$ cat config.mk
export PLATFORM = ihp-sg13g2
export DESIGN_NAME = phy_link_ctrl
export DESIGN_NICKNAME = d
export VERILOG_FILES = /design/src/rtl/sata_prim_pkg.sv /design/src/rtl/phy_link_ctrl.sv
export SDC_FILE = /design/constraint.sdc
export NUM_CORES = 1
export LEC_CHECK = 0
export BUFFER_PORTS_ARGS = -buffer_cell sg13g2_buf_2
export CAP_MARGIN = 10
export CORE_UTILIZATION = 52
export CTS_BUF_LIST = sg13g2_buf_8
export DETAILED_ROUTE_END_ITERATION = 10
export PLACE_DENSITY = 0.86
export SETUP_SLACK_MARGIN = 0.15
export SYNTH_ARGS = -nofsm -noshare
export SYNTH_HDL_FRONTEND = slang
export SYNTH_SLANG_ARGS = --single-unit
$ cat constraint.sdc
create_clock -name clk -period 1.7 [get_ports clk]
set_input_delay 0.085 -clock clk [delete_from_list [all_inputs] [get_ports clk]]
set_output_delay 0.085 -clock clk [all_outputs]
set_load 0.01 [all_outputs]
$ cat src/rtl/sata_prim_pkg.sv
// Shared SATA primitive encodings and the PHY link sequencer state type.
package sata_prim_pkg;

  localparam logic [31:0] ALIGN_PRIM = 32'h7B4A_4ABC;
  localparam logic [31:0] SYNC_PRIM  = 32'hB5B5_957C;

  typedef enum logic [1:0] {
    ST_WAIT_PHY  = 2'd0,
    ST_ALIGN_TX  = 2'd1,
    ST_DATA      = 2'd2,
    ST_INS_ALIGN = 2'd3
  } link_state_e;

endpackage

$ cat src/rtl/phy_link_ctrl.sv
// Dword-side PHY link sequencer: ALIGN handshake to bring the link up, then
// periodic ALIGN-pair insertion into the link-layer TX stream.
module phy_link_ctrl
  import sata_prim_pkg::*;
#(
  parameter int unsigned ALIGN_PERIOD   = 256,
  parameter int unsigned ALIGN_LOCK_CNT = 3,
  parameter int unsigned ALIGN_TIMEOUT  = 32768
) (
  input  logic        clk,
  input  logic        host_rst,
  input  logic        phy_ready,
  input  logic [31:0] rx_data,
  input  logic        rx_k,
  input  logic [31:0] lnk_tx_data,
  input  logic        lnk_tx_k,
  output logic        lnk_tx_ack,
  output logic [31:0] dev_tx_data,
  output logic        tx_k,
  output logic        link_up,
  output logic        link_fail
);

  localparam int unsigned PW = $clog2(ALIGN_PERIOD);
  // Lock counter must be able to represent ALIGN_LOCK_CNT itself.
  localparam int unsigned LW = $clog2(ALIGN_LOCK_CNT + 1);
  localparam int unsigned TW = $clog2(ALIGN_TIMEOUT);

  link_state_e state_q, state_d;
  logic [PW-1:0] period_q, period_d;
  logic [LW-1:0] lock_q, lock_d;
  logic [TW-1:0] tmo_q, tmo_d;
  logic          ins_q, ins_d;
  logic [31:0]   tx_data_q, tx_data_d;
  logic          tx_k_q, tx_k_d;
  logic          link_up_q, link_up_d;
  logic          link_fail_q, link_fail_d;
  logic          rx_align;
  logic          locked;

  always_ff @(posedge clk or posedge host_rst) begin
    if (host_rst) begin
      state_q     <= ST_WAIT_PHY;
      period_q    <= '0;
      lock_q      <= '0;
      tmo_q       <= '0;
      ins_q       <= 1'b0;
      tx_data_q   <= ALIGN_PRIM;
      tx_k_q      <= 1'b1;
      link_up_q   <= 1'b0;
      link_fail_q <= 1'b0;
    end else begin
      state_q     <= state_d;
      period_q    <= period_d;
      lock_q      <= lock_d;
      tmo_q       <= tmo_d;
      ins_q       <= ins_d;
      tx_data_q   <= tx_data_d;
      tx_k_q      <= tx_k_d;
      link_up_q   <= link_up_d;
      link_fail_q <= link_fail_d;
    end
  end

  always_comb begin
    state_d     = state_q;
    period_d    = period_q;
    lock_d      = lock_q;
    tmo_d       = tmo_q;
    ins_d       = ins_q;
    tx_data_d   = ALIGN_PRIM;
    tx_k_d      = 1'b1;
    link_fail_d = 1'b0;
    rx_align    = rx_k && (rx_data == ALIGN_PRIM);
    locked      = rx_align && (lock_q == LW'(ALIGN_LOCK_CNT - 1));

    case (state_q)
      ST_WAIT_PHY: begin
        period_d = '0;
        lock_d   = '0;
        tmo_d    = '0;
        ins_d    = 1'b0;
        if (phy_ready) state_d = ST_ALIGN_TX;
      end
      ST_ALIGN_TX: begin
        lock_d = rx_align ? lock_q + LW'(1) : '0;
        tmo_d  = tmo_q + TW'(1);
        // Lock takes priority over a coincident timeout.
        if (locked) begin
          state_d = ST_DATA;
          lock_d  = '0;
          tmo_d   = '0;
        end else if (tmo_q == TW'(ALIGN_TIMEOUT - 1)) begin
          link_fail_d = 1'b1;
          lock_d      = '0;
          tmo_d       = '0;
        end
      end
      ST_DATA: begin
        tx_data_d = lnk_tx_data;
        tx_k_d    = lnk_tx_k;
        if (period_q == PW'(ALIGN_PERIOD - 1)) begin
          period_d = '0;
          ins_d    = 1'b0;
          state_d  = ST_INS_ALIGN;
        end else begin
          period_d = period_q + PW'(1);
        end
      end
      ST_INS_ALIGN: begin
        ins_d = 1'b1;
        if (ins_q) begin
          ins_d   = 1'b0;
          state_d = ST_DATA;
        end
      end
      default: state_d = ST_WAIT_PHY;
    endcase

    // Losing the PHY overrides everything, including a pending lock or pair.
    if (!phy_ready && (state_q != ST_WAIT_PHY)) begin
      state_d     = ST_WAIT_PHY;
      period_d    = '0;
      lock_d      = '0;
      tmo_d       = '0;
      ins_d       = 1'b0;
      tx_data_d   = ALIGN_PRIM;
      tx_k_d      = 1'b1;
      link_fail_d = 1'b0;
    end

    link_up_d = (state_d == ST_DATA) || (state_d == ST_INS_ALIGN);
  end

  assign lnk_tx_ack  = (state_q == ST_DATA);
  assign dev_tx_data = tx_data_q;
  assign tx_k        = tx_k_q;
  assign link_up     = link_up_q;
  assign link_fail   = link_fail_q;

endmodule

# After elaboration in Yosys (flattened, before gate mapping)

Index checks and enable logic that the tools add are counted.

Add/sub/neg operators: 3
Multipliers: 0
Div/mod/pow operators: 0
Order comparisons: 0
Equal/unequal tests: 10
Shift operators: 0
Muxes and demuxes: 30
Bitwise operators: 0
Reductions and logical operators: 11

Operator list:

| kind                                                               | count |
|---|---|
| 32-bit two-way mux                                                 | 2 |
| 15-bit two-way mux                                                 | 3 |
| 32-bit by 31-bit == test with 1-bit output (second input constant) | 1 |
| 15-bit one-hot mux with 2 select lines                             | 1 |
| 2-bit two-way mux                                                  | 9 |
| 8-bit two-way mux                                                  | 2 |
| 8-bit one-hot mux with 2 select lines                              | 1 |
| 15-bit by 1-bit adder with 15-bit output (second input constant)   | 1 |
| 15-bit == test (second input constant)                             | 1 |
| 2-bit == test (second input constant)                              | 5 |
| 1-bit two-way mux                                                  | 9 |
| 8-bit by 1-bit adder with 8-bit output (second input constant)     | 1 |
| 8-bit == test (second input constant)                              | 1 |
| 2-bit one-hot mux with 4 select lines                              | 1 |
| 3-bit nonzero test                                                 | 2 |
| 2-bit one-hot mux with 2 select lines                              | 1 |
| 4-bit nonzero test                                                 | 1 |
| 1-bit logical AND                                                  | 3 |
| 3-bit by 1-bit != test with 1-bit output (second input constant)   | 1 |
| 1-bit one-hot mux with 3 select lines                              | 1 |
| 2-bit by 1-bit adder with 2-bit output (second input constant)     | 1 |
| 2-bit by 1-bit == test with 1-bit output (second input constant)   | 1 |
| 2-bit logical NOT                                                  | 1 |
| 2-bit AND reduction                                                | 1 |
| other kinds (3)                                                    | 3 |

Register bits: 63
Bits in latches: 0
Memory bits (writable): 0
ROM bits: 0
Input bits: 69
Output and inout port bits: 36
Memories: 0

# Logic depth before layout (Yosys ltp)

Gate-level depths: netlist of the first run.

Depth in word-level cells: 8
Gate-level depth with buffers: 8
Depth with buffers taken out: 6

# Least setup slack after synthesis of the first run

Ideal clock, no wire load.

Kind: register to register
From: reg state_q[0]
To: reg tmo_q[14]
Setup time: 0.117 ns
Data arrival time: 1.041 ns
Required time: 1.583 ns
Slack: 0.542 ns
Cell stages (with the launch flop): 9
Cells stage by stage: dfrbpq_1 inv_1 nor2_1 nand2_1 a21o_1 buf_8 buf_16 nor4_2 a21o_1

Cells in the longest elaborated chain, start to end: 3
Elaborated cells on any way between the ends: 7

Ends and longest elaborated chain:

| item                                                                        | RTL line                                  | text |
|---|---|---|
| start: declaration                                                          | phy_link_ctrl.sv:29                       | `link_state_e state_q, state_d;` |
| start signal: assignment                                                    | phy_link_ctrl.sv:53                       | `state_q <= state_d;` |
| 2-bit by 1-bit == test with 1-bit output, or another cell as far along      | phy_link_ctrl.sv:77                       | `case (state_q)` |
| 15-bit one-hot mux with 2 select lines or 1-bit logical AND (tied branches) | phy_link_ctrl.sv:77, phy_link_ctrl.sv:121 |  |
| 15-bit two-way mux or 3-bit nonzero test (tied branches)                    | -                                         |  |
| end signal: assignment                                                      | phy_link_ctrl.sv:56                       | `tmo_q <= tmo_d;` |
| end: declaration                                                            | phy_link_ctrl.sv:32                       | `logic [TW-1:0] tmo_q, tmo_d;` |

Several ways; a longest one is shown, not always the timed one.
A chain may end at the register's enable or synchronous reset.

# Worst setup path in the final report of the first run

From: reg tmo_q[1]
To: reg tmo_q[14]

Cells in the longest elaborated chain, start to end: 5
Elaborated cells on any way between the ends: 6

Ends and longest elaborated chain:

| item                                                                       | RTL line                                 | text |
|---|---|---|
| 15-bit by 1-bit adder with 15-bit output or 15-bit == test (tied branches) | phy_link_ctrl.sv:87, phy_link_ctrl.sv:93 |  |
| 15-bit two-way mux *                                                       | phy_link_ctrl.sv:93                      | `end else if (tmo_q == TW'(ALIGN_TIMEOUT - 1)) begin` |
| 15-bit two-way mux *                                                       | phy_link_ctrl.sv:89                      | `if (locked) begin` |
| 15-bit one-hot mux with 2 select lines *                                   | phy_link_ctrl.sv:77                      |  |
| 15-bit two-way mux *                                                       | phy_link_ctrl.sv:121                     | `if (!phy_ready && (state_q != ST_WAIT_PHY)) begin` |

Every way passes the cells marked *; elsewhere a longest branch is shown, timed or not.

==> parameters.txt, run 1 <==
Parameter                              Value

GRT
  Number of global-route vias before repair ... 2432
  Overall track demand over capacity in global routing ... 0.08988
  Overall overflow remaining after global route ... 0
  Initial antenna violation count ... 0
  Pin count of the biggest net entering global routing ... 17
  Wire length of the first global-routing pass ... 17240 um

Clock network
  Number of gates resized after CTS ... 0
  TritonCTS sink count ... 62
  CTS tree ... done
  Clk slew on worst S/H paths ... 0.03 ns
  Clock latency on the worst-skew pair ... 0.22 ns
  # H-tree levels ... 4
  Total clock buffers created by CTS ... 17
  Number of buffers added for setup after CTS ... 0
  Hold buffer count at cts ... 18
  Cell at the root of the clock tree ... buf_8
  Maximum root-to-sink buffer count ... 2

Layout
  Commonest non-fill, non-tap cells in the layout ... buf_2 (104), dfrbpq_1 (62), inv_1 (38), nor2_1 (37)
  Total Nets Final ... 508
  Filler Cell Count ... 369
  Antenna diode instance count ... 0
  Most common cell after layout, fill and taps aside ... buf_2
  Layout cell share with drive strength beyond 1 ... 0.2916
  Syn-to-layout area delta ... 33.59%

Route
  Antenna viol nets, final ... 0
  Residual DRC count ... 0
  Vias ... 2461
  Via density per instance ... 5.606
  Number of DRC violations after detailed-routing iteration 0 ... 172
  1st-pass router iterations ... 4
  Total length of routed wires ... 11330 um
  Final routed wire length divided by cell count ... 25.80 um

STA
  Slew Viols, Final ... 0
  Total setup violations reported at the end of the flow ... 0
  Worst relative slew slack ... 0.8723
  Number of max-fanout violations in the final report ... 1
  Count of final hold-check violations ... 0
  Sum of negative setup slack ... 0 ns
  Setup repair after global routing missed its margin ... no
  Minimum period implied by the final worst setup slack ... 1.342 ns
  Worst Clk Skew ... 0.004687 ns
  Part of the cycle the worst path needs ... 0.7896
  Worst hold slack ... 0.01603 ns
  Transition time at the pin with the least slew margin ... 0.3201 ns
  Maximum operating frequency ... 745.0 MHz

Logic synthesis
  Synthesized-area fraction occupied by xor and xnor cells ... 0
  Simple-gate share of the synthesized area ... 0.2214
  Cell Area, Synth ... 5040 um^2
  Yosys warning total ... 1
  Number of flip-flops and latches in the synthesized netlist ... 62
  Net count after synthesis ... 351
  Sequential element share of the synthesized area ... 0.6026
  Synth cell types ... 26
  Number of instances in the synthesized netlist ... 282
  Avg Inst Size Synth ... 17.87 um^2
  Portion of netlist area occupied by mux cells ... 0.01080
  Post-synthesis compound-gate area fraction ... 0.09897
  Main combinational cell family by area after synthesis ... simple AND/OR/NAND/NOR gates

Worst setup path
  CP required ... 1.80 ns
  Path type of the worst setup path ... register to register
  Crit path max fanout ... 7
  Arrival time worst endpoint ... 1.45 ns
  Nature of the critical path startpoint ... register
  Sort of element at the end of the critical path ... register

Hold path
  Worst min-delay path class ... input pin to register

Pwr
  Maximum vdd ir drop ... 0.004187 V
  Lkg Pwr ... 216.1 nW
  Ratio of total power to cell area ... 482.1 nW/um^2

Placed design
  Count of buffers from port buffering ... 104
  Dpl hpwl ... 7846 um
  Final RePlAce weighted congestion ... 0.5953

Status
  Status ... finished with violations
  Violations in the final reports ... max-fanout violations

Floorplanning
  CORE AREA ... 9253 um^2
  I/O Pins ... 105
  Well-Tap Cells ... 0
  Number of placement rows ... 25
  Vertical extent of the die ... 133.5 um
  DIE AREA ... 17810 um^2
  Die X-Extent ... 133.5 um
  Initial cell density of the core ... 0.5447

Flow run
  MaxCap Viol Count ... 0
[synth_stat cells]
master / instances / area, um^2
buf_8: 2 / 47.17
nand3_1: 8 / 72.58
buf_16: 1 / 45.36
nand3b_1: 1 / 12.70
a22oi_1: 3 / 32.55
buf_2: 1 / 9.072
nor3_1: 6 / 54.43
buf_1: 5 / 36.29
mux2_1: 3 / 54.43
nor3_2: 2 / 32.66
nor4_2: 4 / 87.09
and3_1: 2 / 25.40
or3_2: 1 / 14.52
a21oi_1: 11 / 99.79
and2_1: 21 / 190.5
nand2_1: 22 / 159.7
nand2b_1: 2 / 18.14
o21ai_1: 25 / 226.8
dfrbpq_1: 62 / 3037
a21o_1: 11 / 139.7
nand4_1: 12 / 130.6
nor2_1: 37 / 268.5
and4_1: 2 / 29.03
inv_1: 36 / 196.0
nor4_1: 1 / 10.89
or2_1: 1 / 9.072
[layer usage]
layer	track usage	up-vias	wire length (um)
Metal1	-	1302	-
Metal2	0.2431	1097	6319
Metal3	0.1287	62	4628
Metal4	0.002119	0	378
Metal5	0	-	0
[worst paths after layout]
path | start | cells past startpoint | slack (ns) | endpoint
max | tmo_q[1]$_DFFE_PP0P_ | 6 | 0.36 | tmo_q[14]$_DFFE_PP0P_
min | lnk_tx_data[26] | 2 | 0.02 | dev_tx_data[26]$_DFF_PP0_
max reg2reg | tmo_q[1]$_DFFE_PP0P_ | 6 | 0.36 | tmo_q[14]$_DFFE_PP0P_
min reg2reg | period_q[7]$_DFFE_PP0P_ | 1 | 0.29 | period_q[7]$_DFFE_PP0P_
max in group asynchronous | host_rst | 4 | 1.00 | dev_tx_data[27]$_DFF_PP1_
min in group asynchronous | host_rst | 2 | 0.17 | tmo_q[10]$_DFFE_PP0P_
[report_power, final]
part,internal (mW),switching (mW)
Sequential,1.98,0.00298
Combinational,0.0773,0.0606
Clock,0.728,0.398
[critical path, cell delays in order (launching register included)]
cell      delay, ns
dfrbpq_1       0.24
nand4_1        0.20
nor3_1         0.33
nand2_1        0.18
nor2_1         0.09
o21ai_1        0.07
a21o_1         0.12
[metrics by stage]
step                cells  cell area [um^2]    util  worst slack, ns  power [mW]
global placement      402              6027  0.6514           0.3070       2.103
CTS                   439              6733  0.7276           0.3676       3.253
floorplan             282              5040       -           0.3196       2.051
global route          439              6733  0.7276           0.1904       3.333
detailed placement    402              6027  0.6514           0.2419       2.107
finish                439              6733  0.7276           0.3577       3.246
[cell families (layout without fill, tap and decap cells)]
kind of cell / count (synthesis) / in the layout
AO/OA/AOI/OAI: 50 / 50
buffers and inverters: 45 / 202
flip-flops: 62 / 62
multiplexers: 3 / 3
AND/OR/NAND/NOR: 122 / 122
[cell type report]
class | instances | area, um^2 | share of cell area
multi-input combinational | 175 | 1669 | 0.2479
sequential | 62 | 3037 | 0.4511
inverter | 36 | 196.0 | 0.02910
timing repair buffer | 147 | 1419 | 0.2107
clock buffer | 17 | 401.0 | 0.05955
clock inverter | 2 | 10.89 | 0.001617
[registers in the layout, indices dropped and copies added (netlist names)]
name	count
dev_tx_data	32
link_up	1
lock_q	2
state_q	1
tx_k	1
tmo_q	15
link_fail	1
period_q	8
ins_q	1
Note: power is estimated with default switching activity, not from simulation.
==> run 2: changes to the inputs <==
--- a/config.mk
+++ b/config.mk
@@ -5,12 +5,13 @@
 export SDC_FILE = /design/constraint.sdc
 export NUM_CORES = 1
 export LEC_CHECK = 0
+export ABC_AREA = 1
 export BUFFER_PORTS_ARGS = -buffer_cell sg13g2_buf_2
 export CAP_MARGIN = 10
-export CORE_UTILIZATION = 52
+export CORE_UTILIZATION = 46
 export CTS_BUF_LIST = sg13g2_buf_8
 export DETAILED_ROUTE_END_ITERATION = 10
-export PLACE_DENSITY = 0.86
+export PLACE_DENSITY = 0.81
 export SETUP_SLACK_MARGIN = 0.15
 export SYNTH_ARGS = -nofsm -noshare
 export SYNTH_HDL_FRONTEND = slang
==> constraint.sdc (replaced) <==
create_clock -name clk -period 1.2 [get_ports clk]
set_input_delay 0.06 -clock clk [delete_from_list [all_inputs] [get_ports clk]]
set_output_delay 0.06 -clock clk [all_outputs]
set_load 0.01 [all_outputs]
==> run 2 against run 1 <==
  * The flow finishes with violations (max-fanout violations, negative setup slack)
  * Synthesized area down 2.0%
  * Via count up 14%
  * Setup slack worse by 0.37 ns
  * Core utilization down 3.6 points
  * First-iteration DRC count up 55%
  * Sequential power up 44%
  * Global-route usage down 0.23 points
  * Critical path depth up 4
  * Wire length up 12%
==> parameters.txt, run 2 <==
Parameter                              Value

Status
  Status ... finished with violations
  Violations in the final reports ... max-fanout violations, negative setup slack

Logic synthesis
  Leading cell types by count after synthesis ... dfrbpq_1 (62), nor2_1 (54), inv_1 (48)
  Synth cell types ... 22 (-15%)
  Ys flop type ... dfrbpq_1
  Simple-gate share of the synthesized area ... 0.2850 (+0.06359)
  Avg Inst Size Synth ... 16.31 um^2 (-8.8%)
  Sequential element share of the synthesized area ... 0.6148 (+0.01216)
  Synth top area cells ... dfrbpq_1 (61%), nor2_1 (7.9%), nand2_1 (5.9%)
  Portion of netlist area occupied by mux cells ... 0 (-0.01080)
  Net count after synthesis ... 372 (+6.0%)
  Most frequently used cell type in the post-synthesis netlist ... dfrbpq_1
  Area share of the largest cell type after synthesis ... 0.6148 (+0.01216)
  Yosys warning total ... 1 (unchanged)
  Number of flip-flops and latches in the synthesized netlist ... 62 (unchanged)
  Cell Area, Synth ... 4941 um^2 (-2.0%)
  Post-synthesis compound-gate area fraction ... 0.03268 (-0.06629)
  Main combinational cell family by area after synthesis ... simple AND/OR/NAND/NOR gates
  Cell type with the highest aggregate area in the netlist ... dfrbpq_1
  Number of instances in the synthesized netlist ... 303 (+7.4%)
  Synthesized-area fraction occupied by xor and xnor cells ... 0.008814 (+0.008814)

Placed design
  Total instance count after detailed placement ... 424 (+5.5%)
  Post-place setup slack ... -0.02479 ns (-0.2666 ns)
  Cell Area, Placed ... 6015 um^2 (-0.21%)
  Final RePlAce weighted congestion ... 0.4796 (-19%)
  Count of buffers from port buffering ... 104 (unchanged)
  Dpl hpwl ... 7810 um (-0.46%)

STA
  Worst Clk Skew ... 0.005253 ns (+0.0005655 ns)
  Number of max-fanout violations in the final report ... 1 (unchanged)
  Minimum period implied by the final worst setup slack ... 1.212 ns (-0.1298 ns)
  Count of final hold-check violations ... 0 (unchanged)
  Total setup violations reported at the end of the flow ... 2 (+2)
  Sum of negative setup slack ... -0.01683 ns (-0.01683 ns)
  Part of the cycle the worst path needs ... 1.010 (+0.2208)
  Slew Viols, Final ... 0 (unchanged)
  Slack of the critical path ... -0.01250 ns (-0.3702 ns)
  Worst relative slew slack ... 0.9072 (+0.03482)
  Maximum operating frequency ... 824.7 MHz (+11%)
  Setup repair after global routing missed its margin ... yes
  Transition time at the pin with the least slew margin ... 0.2328 ns (-0.08731 ns)
  Worst hold slack ... 0.06808 ns (+0.05205 ns)

Clock network
  Cell at the root of the clock tree ... buf_8
  CTS tree ... done
  # H-tree levels ... 4 (unchanged)
  Total clock buffers created by CTS ... 17 (unchanged)
  TritonCTS sink count ... 62 (unchanged)
  Clock latency on the worst-skew pair ... 0.22 ns (about the same)
  Clk slew on worst S/H paths ... 0.03 ns (about the same)
  Maximum root-to-sink buffer count ... 2 (unchanged)

Worst setup path
  Reg2reg start ... tmo_q[2]$_DFFE_PP0P_
  Path type of the worst setup path ... register to register
  Minimum setup slack among reg-to-reg paths ... -0.01 ns (-0.37 ns)
  Arrival time worst endpoint ... 1.32 ns (-0.13 ns)
  Setup crit end ... tmo_q[13]$_DFFE_PP0P_
  CP required ... 1.31 ns (-0.49 ns)
  End of the worst register-to-register path ... tmo_q[13]$_DFFE_PP0P_
  Worst setup path start ... tmo_q[2]$_DFFE_PP0P_
  Worst Reg-to-Reg Cells ... 10 (+4)
  Nature of the critical path startpoint ... register
  Crit path max fanout ... 3 (-4)
  Sort of element at the end of the critical path ... register

Floorplanning
  Die X-Extent ... 138.6 um (+3.9%)
  Number of placement rows ... 27 (+8.0%)
  Vertical extent of the die ... 138.6 um (+3.9%)
  CORE AREA ... 10530 um^2 (+14%)
  Well-Tap Cells ... 0 (unchanged)
  DIE AREA ... 19220 um^2 (+7.9%)
  I/O Pins ... 105 (unchanged)
  Initial cell density of the core ... 0.4691 (-0.07563)

Layout
  Largest register FFs ... 32 (unchanged)
  Total Nets Final ... 563 (+11%)
  Layout cell share with drive strength beyond 1 ... 0.3294 (+0.03782)
  Commonest non-fill, non-tap cells in the layout ... buf_2 (110), inv_1 (59), dfrbpq_1 (53), nor2_1 (49), dlygate4sd3_1 (33)
  Most common cell after layout, fill and taps aside ... buf_2
  Count of non-filler cells in the finished layout ... 507 (+15%)
  Fraction of the core area covered by cells at the end of the flow ... 0.6920 (-0.03566)
  Antenna diode instance count ... 0 (unchanged)
  Filler Cell Count ... 455 (+23%)
  Fin area ... 7288 um^2 (+8.2%)
  Syn-to-layout area delta ... 47.52%

GRT
  Wire length of the first global-routing pass ... 18310 um (+6.2%)
  Pin count of the biggest net entering global routing ... 17 (unchanged)
  Overall overflow remaining after global route ... 0 (unchanged)
  Number of global-route vias before repair ... 2607 (+7.2%)
  Initial antenna violation count ... 0 (unchanged)
  Overall track demand over capacity in global routing ... 0.08756 (-0.002320)

Route
  Total length of routed wires ... 12680 um (+12%)
  Via density per instance ... 5.513 (-1.7%)
  Metal3 wirelength from detailed routing ... 3707 um (-20%)
  Final routed wire length divided by cell count ... 25.00 um (-3.1%)
  Residual DRC count ... 0 (unchanged)
  Antenna viol nets, final ... 0 (unchanged)
  Metal2 WL ... 8063 um (+28%)
  Vias ... 2795 (+14%)
  1st-pass router iterations ... 4 (unchanged)
  Number of DRC violations after detailed-routing iteration 0 ... 266 (+55%)
  Amount of wire on Metal4 after detailed routing ... 906 um (+140%)

Pwr
  Lkg Pwr ... 265.2 nW (+23%)
  Ratio of total power to cell area ... 670.9 nW/um^2 (+39%)
  Maximum vdd ir drop ... 0.01232 V (+190%)
  Total power ... 4.890 mW (+51%)

Flow run
  MaxCap Viol Count ... 0 (unchanged)

Hold path
  Worst min-delay path class ... input pin to register
## run 2: cell types whose count changed after synthesis, moves of 5 or more
cell,before,now
a21o_1,11,0
nand3_1,8,13
o21ai_1,25,9
nor4_1,1,6
nand2_1,22,40
nand4_1,12,6
nor2_1,37,54
inv_1,36,48
nor3_1,6,15
and2_1,21,2
a21oi_1,11,6
nor2b_1,0,21
## run 2: area by class of cell
class                      instances  area (um^2)  share of cell area
clock buffer                      17        401.0             0.05502
multi-input combinational        189         1700              0.2333
inverter                          48        268.5             0.03684
clock inverter                    15        81.65             0.01120
timing repair buffer             176         1784              0.2447
sequential                        62         3054              0.4190
## run 2: timing repair
item	CTS	global route
setup endpoints to repair	29	54
endpoints found under the hold margin	33	0
setup buffers	7	11
pin swaps	5	12
gates resized for setup	11	23
hold buffers	33	0
## run 2: logic make-up (layout without fill, tap and decap cells)
| kind of cell | Yosys count | after routing |
|---|---|---|
| buffers and inverters | 52 | 256 |
| AO/OA/AOI/OAI | 17 | 17 |
| XOR/XNOR | 3 | 3 |
| AND/OR/NAND/NOR | 169 | 169 |
| flip-flops | 62 | 62 |
## run 2: worst min-delay path by stage
stage / start / endpoint / cells after the start
6_report: phy_ready / ins_q$_DFFE_PP0P_ / 3
5_1_grt: phy_ready / ins_q$_DFFE_PP0P_ / 3
4_1_cts: phy_ready / ins_q$_DFFE_PP0P_ / 3
3_5_place_dp: lnk_tx_data[27] / dev_tx_data[27]$_DFF_PP1_ / 2
3_3_place_gp: lnk_tx_data[17] / dev_tx_data[17]$_DFF_PP1_ / 2
2_1_floorplan: lnk_tx_data[11] / dev_tx_data[11]$_DFF_PP1_ / 1
## run 2: metal layers
| layer | up-vias | global-route usage | part of all wire |
|---|---|---|---|
| Metal1 | 1399 | - | - |
| Metal2 | 1264 | 0.2759 | 0.64 |
| Metal3 | 132 | 0.09365 | 0.29 |
| Metal4 | 0 | 0.005834 | 0.071 |
| Metal5 | - | 0 | 0 |
## run 2: worst max-delay path: stages, from the launching register on
cell and delay (ns):
dfrbpq_2 0.20, nand2_2 0.08, nor2_2 0.08, nand3_1 0.12, nor3_2 0.12, nand4_1 0.11
buf_4 0.11, nand2b_1 0.10, buf_1 0.09, nand3_1 0.04, nand2_1 0.04
## run 2: where the power goes
part | switching (mW) | total (mW) | internal (mW)
logic | 0.151 | 0.322 | 0.171
registers | 0.0145 | 2.86 | 2.84
clock network | 0.644 | 1.71 | 1.07
total | 0.810 | 4.89 | 4.08
==> run 3: changes to the inputs <==
--- a/config.mk
+++ b/config.mk
@@ -5,13 +5,12 @@
 export SDC_FILE = /design/constraint.sdc
 export NUM_CORES = 1
 export LEC_CHECK = 0
-export ABC_AREA = 1
 export BUFFER_PORTS_ARGS = -buffer_cell sg13g2_buf_2
 export CAP_MARGIN = 10
-export CORE_UTILIZATION = 46
+export CORE_UTILIZATION = 47
 export CTS_BUF_LIST = sg13g2_buf_8
 export DETAILED_ROUTE_END_ITERATION = 10
-export PLACE_DENSITY = 0.81
+export PLACE_DENSITY = 0.83
 export SETUP_SLACK_MARGIN = 0.15
 export SYNTH_ARGS = -nofsm -noshare
 export SYNTH_HDL_FRONTEND = slang
==> run 3 against run 2 <==
  * The run ends with max-fanout violations unresolved
  * Clock power about the same
  * Die area is 0.11% lower
  * Register-to-register slack improved by 0.14 ns
  * Design area increased by 3.7%
  * Power shrank 1.9%
  * Count of clock-buffer cells in the layout did not move
  * Non-clock buffer count increased by 22
  * Wire length increased by 4.7%
  * Hold slack better by 0.027 ns
  * Cell count decreased by 0.79%
  * First-iteration DRC count decreased by 24%
  * Core utilization grew 2.5 points
  * Critical path type unchanged
==> parameters.txt, run 3 (synthesis results as in run 1) <==
Parameter                              Value

Layout
  Layout cell share with drive strength beyond 1 ... 0.3400 (+0.01057)
  Total Nets Final ... 559 (-0.71%)
  Antenna diode instance count ... 0 (unchanged)
  Most common cell after layout, fill and taps aside ... buf_2
  Syn-to-layout area delta ... 49.89%
  Commonest non-fill, non-tap cells in the layout ... buf_2 (109), dfrbpq_1 (51), inv_1 (49), buf_1 (46)
  Largest register FFs ... 32 (unchanged)

Worst setup path
  Path type of the worst setup path ... register to register
  Arrival time worst endpoint ... 1.18 ns (-0.14 ns)
  Bufs and invs on worst path ... 2 (unchanged)
  Delay contributed by the slowest stage of the critical path ... 0.19 ns (about the same)
  Sort of element at the end of the critical path ... register
  Slowest stage cell, crit path ... dfrbpq_2
  Family with the most delay on the worst path ... simple AND/OR/NAND/NOR gates
  Nature of the critical path startpoint ... register
  Worst-path cell chain ... nand4_1 -> buf_4 -> nor3_2 -> nand2_2 -> buf_1 -> nor4_2 -> a21o_1
  CP required ... 1.31 ns (about the same)
  Crit path max fanout ... 4 (+1)

Pwr
  Total power ... 4.796 mW (-1.9%)
  Net switching power figure ... 0.7631 mW (-5.8%)
  Fraction of power consumed by sequential logic ... 0.586 (+0.002)
  Share of power burned in combinational logic ... 0.055 (-0.011)
  Switching share of total power ... 0.1591 (-0.006517)
  Maximum vdd ir drop ... 0.006976 V (-43%)
  Total internal power ... 4.032 mW (-1.2%)
  Lkg Pwr ... 253.4 nW (-4.5%)
  Clk network pwr share ... 0.359 (+0.009)
  Ratio of total power to cell area ... 634.8 nW/um^2 (-5.4%)

Floorplanning
  Well-Tap Cells ... 0 (unchanged)
  Vertical extent of the die ... 138.6 um (about the same)
  Number of placement rows ... 27 (unchanged)
  Initial cell density of the core ... 0.4786 (+0.009475)
  CORE AREA ... 10530 um^2 (unchanged)
  I/O Pins ... 105 (unchanged)
  Die X-Extent ... 138.6 um (about the same)
  DIE AREA ... 19200 um^2 (-0.11%)

Clock network
  CTS tree ... done
  Cell at the root of the clock tree ... buf_8
  Clock latency on the worst-skew pair ... 0.22 ns (about the same)
  Total clock buffers created by CTS ... 17 (unchanged)
  Maximum root-to-sink buffer count ... 2 (unchanged)
  # H-tree levels ... 4 (unchanged)
  TritonCTS sink count ... 62 (unchanged)
  Clk slew on worst S/H paths ... 0.03 ns (about the same)

GRT
  Initial antenna violation count ... 0 (unchanged)
  Overall overflow remaining after global route ... 0 (unchanged)
  Number of global-route vias before repair ... 2804 (+7.6%)
  Wire length of the first global-routing pass ... 19790 um (+8.1%)
  Overall track demand over capacity in global routing ... 0.09431 (+0.006755)
  Pin count of the biggest net entering global routing ... 17 (unchanged)

Route
  Antenna viol nets, final ... 0 (unchanged)
  Vias ... 2791 (-0.14%)
  Residual DRC count ... 0 (unchanged)
  Number of DRC violations after detailed-routing iteration 0 ... 201 (-24%)
  Via density per instance ... 5.549 (+0.65%)
  Total length of routed wires ... 13270 um (+4.7%)
  Final routed wire length divided by cell count ... 26.38 um (+5.5%)
  1st-pass router iterations ... 4 (unchanged)

STA
  Setup repair after global routing missed its margin ... yes
  Worst Clk Skew ... 0.005533 ns (+0.0002809 ns)
  Count of final hold-check violations ... 0 (unchanged)
  Maximum operating frequency ... 931.8 MHz (+13%)
  Total setup violations reported at the end of the flow ... 0 (-2)
  Worst relative slew slack ... 0.9099 (+0.002771)
  Number of max-fanout violations in the final report ... 1 (unchanged)
  Slew Viols, Final ... 0 (unchanged)
  Minimum period implied by the final worst setup slack ... 1.073 ns (-0.1393 ns)
  Part of the cycle the worst path needs ... 0.8943 (-0.1161)
  Transition time at the pin with the least slew margin ... 0.2258 ns (-0.006948 ns)
  Worst hold slack ... 0.09488 ns (+0.02680 ns)

Placed design
  Count of buffers from port buffering ... 104 (unchanged)
  Final RePlAce weighted congestion ... 0.6314 (+32%)
  Dpl hpwl ... 8264 um (+5.8%)

Status
  Violations in the final reports ... max-fanout violations
  Status ... finished with violations

Flow run
  MaxCap Viol Count ... 0 (unchanged)

Hold path
  Worst min-delay path class ... input pin to register
## run 3: final timing paths
path,end,slack [ns],startpoint,depth (start not counted)
min in group asynchronous,dev_tx_data[21]$_DFF_PP0_,0.12,host_rst,2
worst min register to register,period_q[7]$_DFFE_PP0P_,0.30,period_q[7]$_DFFE_PP0P_,1
worst min-delay path,period_q[6]$_DFFE_PP0P_,0.09,phy_ready,3
worst max-delay path,tmo_q[14]$_DFFE_PP0P_,0.13,tmo_q[1]$_DFFE_PP0P_,7
worst max register to register,tmo_q[14]$_DFFE_PP0P_,0.13,tmo_q[1]$_DFFE_PP0P_,7
max in group asynchronous,tmo_q[6]$_DFFE_PP0P_,0.74,host_rst,4
## run 3: layout make-up
class | count | area [um^2]
inverter | 36 | 203.2
fill | 434 | 2977
clock inverter | 15 | 81.65
timing repair buffer | 198 | 2092
multi-input combinational | 175 | 1720
clock buffer | 17 | 401.0
sequential | 62 | 3057
## run 3: power by group through the flow
stage | registers (mW) | logic (mW) | clock network, mW
after floorplan | 2.83 | 0.0724 | 0
after global placement | 2.83 | 0.158 | 0
after detailed placement | 2.83 | 0.164 | 0
after CTS | 2.81 | 0.236 | 1.72
after global routing | 2.81 | 0.286 | 1.84
final | 2.81 | 0.266 | 1.72
## run 3: metrics by stage
| stage | utilization | setup slack [ns] | TNS, ns | cells | cell area, um^2 |
|---|---|---|---|---|---|
| 6_report | 0.7173 | 0.1268 | 0 | 503 | 7555 |
| 5_1_grt | 0.7173 | 0.06564 | 0 | 503 | 7555 |
| 4_1_cts | 0.6935 | 0.1595 | 0 | 484 | 7305 |
| 3_5_place_dp | 0.5883 | -0.08769 | -0.6511 | 412 | 6196 |
| 3_3_place_gp | 0.5883 | -0.004126 | -0.006958 | 412 | 6196 |
| 2_1_floorplan | - | 0.1261 | 0 | 282 | 5064 |
## run 3: worst register-to-register path, delay by kind of cell, from the launching register on
kind | cells | stage delay, ns
DFF | 1 | 0.19
AOI/OAI and AO/OA | 1 | 0.09
buffers and inverters | 2 | 0.20
and+or+nand+nor | 4 | 0.47
## run 3: timing repair
item	in CTS	in global routing
endpoints found under the setup margin	18	20
setup buffers	7	19
hold buffers	33	0
pin swaps	3	25
hold endpoints to repair	33	0
gates resized for setup	8	24
## run 3: per-layer routing
layer	track usage	share of wire	wire, um	vias to the layer above
Metal5	0	0	0	-
Metal4	0.0002431	0.042	558	0
Metal3	0.1391	0.43	5651	103
Metal2	0.2523	0.53	7062	1279
Metal1	-	-	-	1409
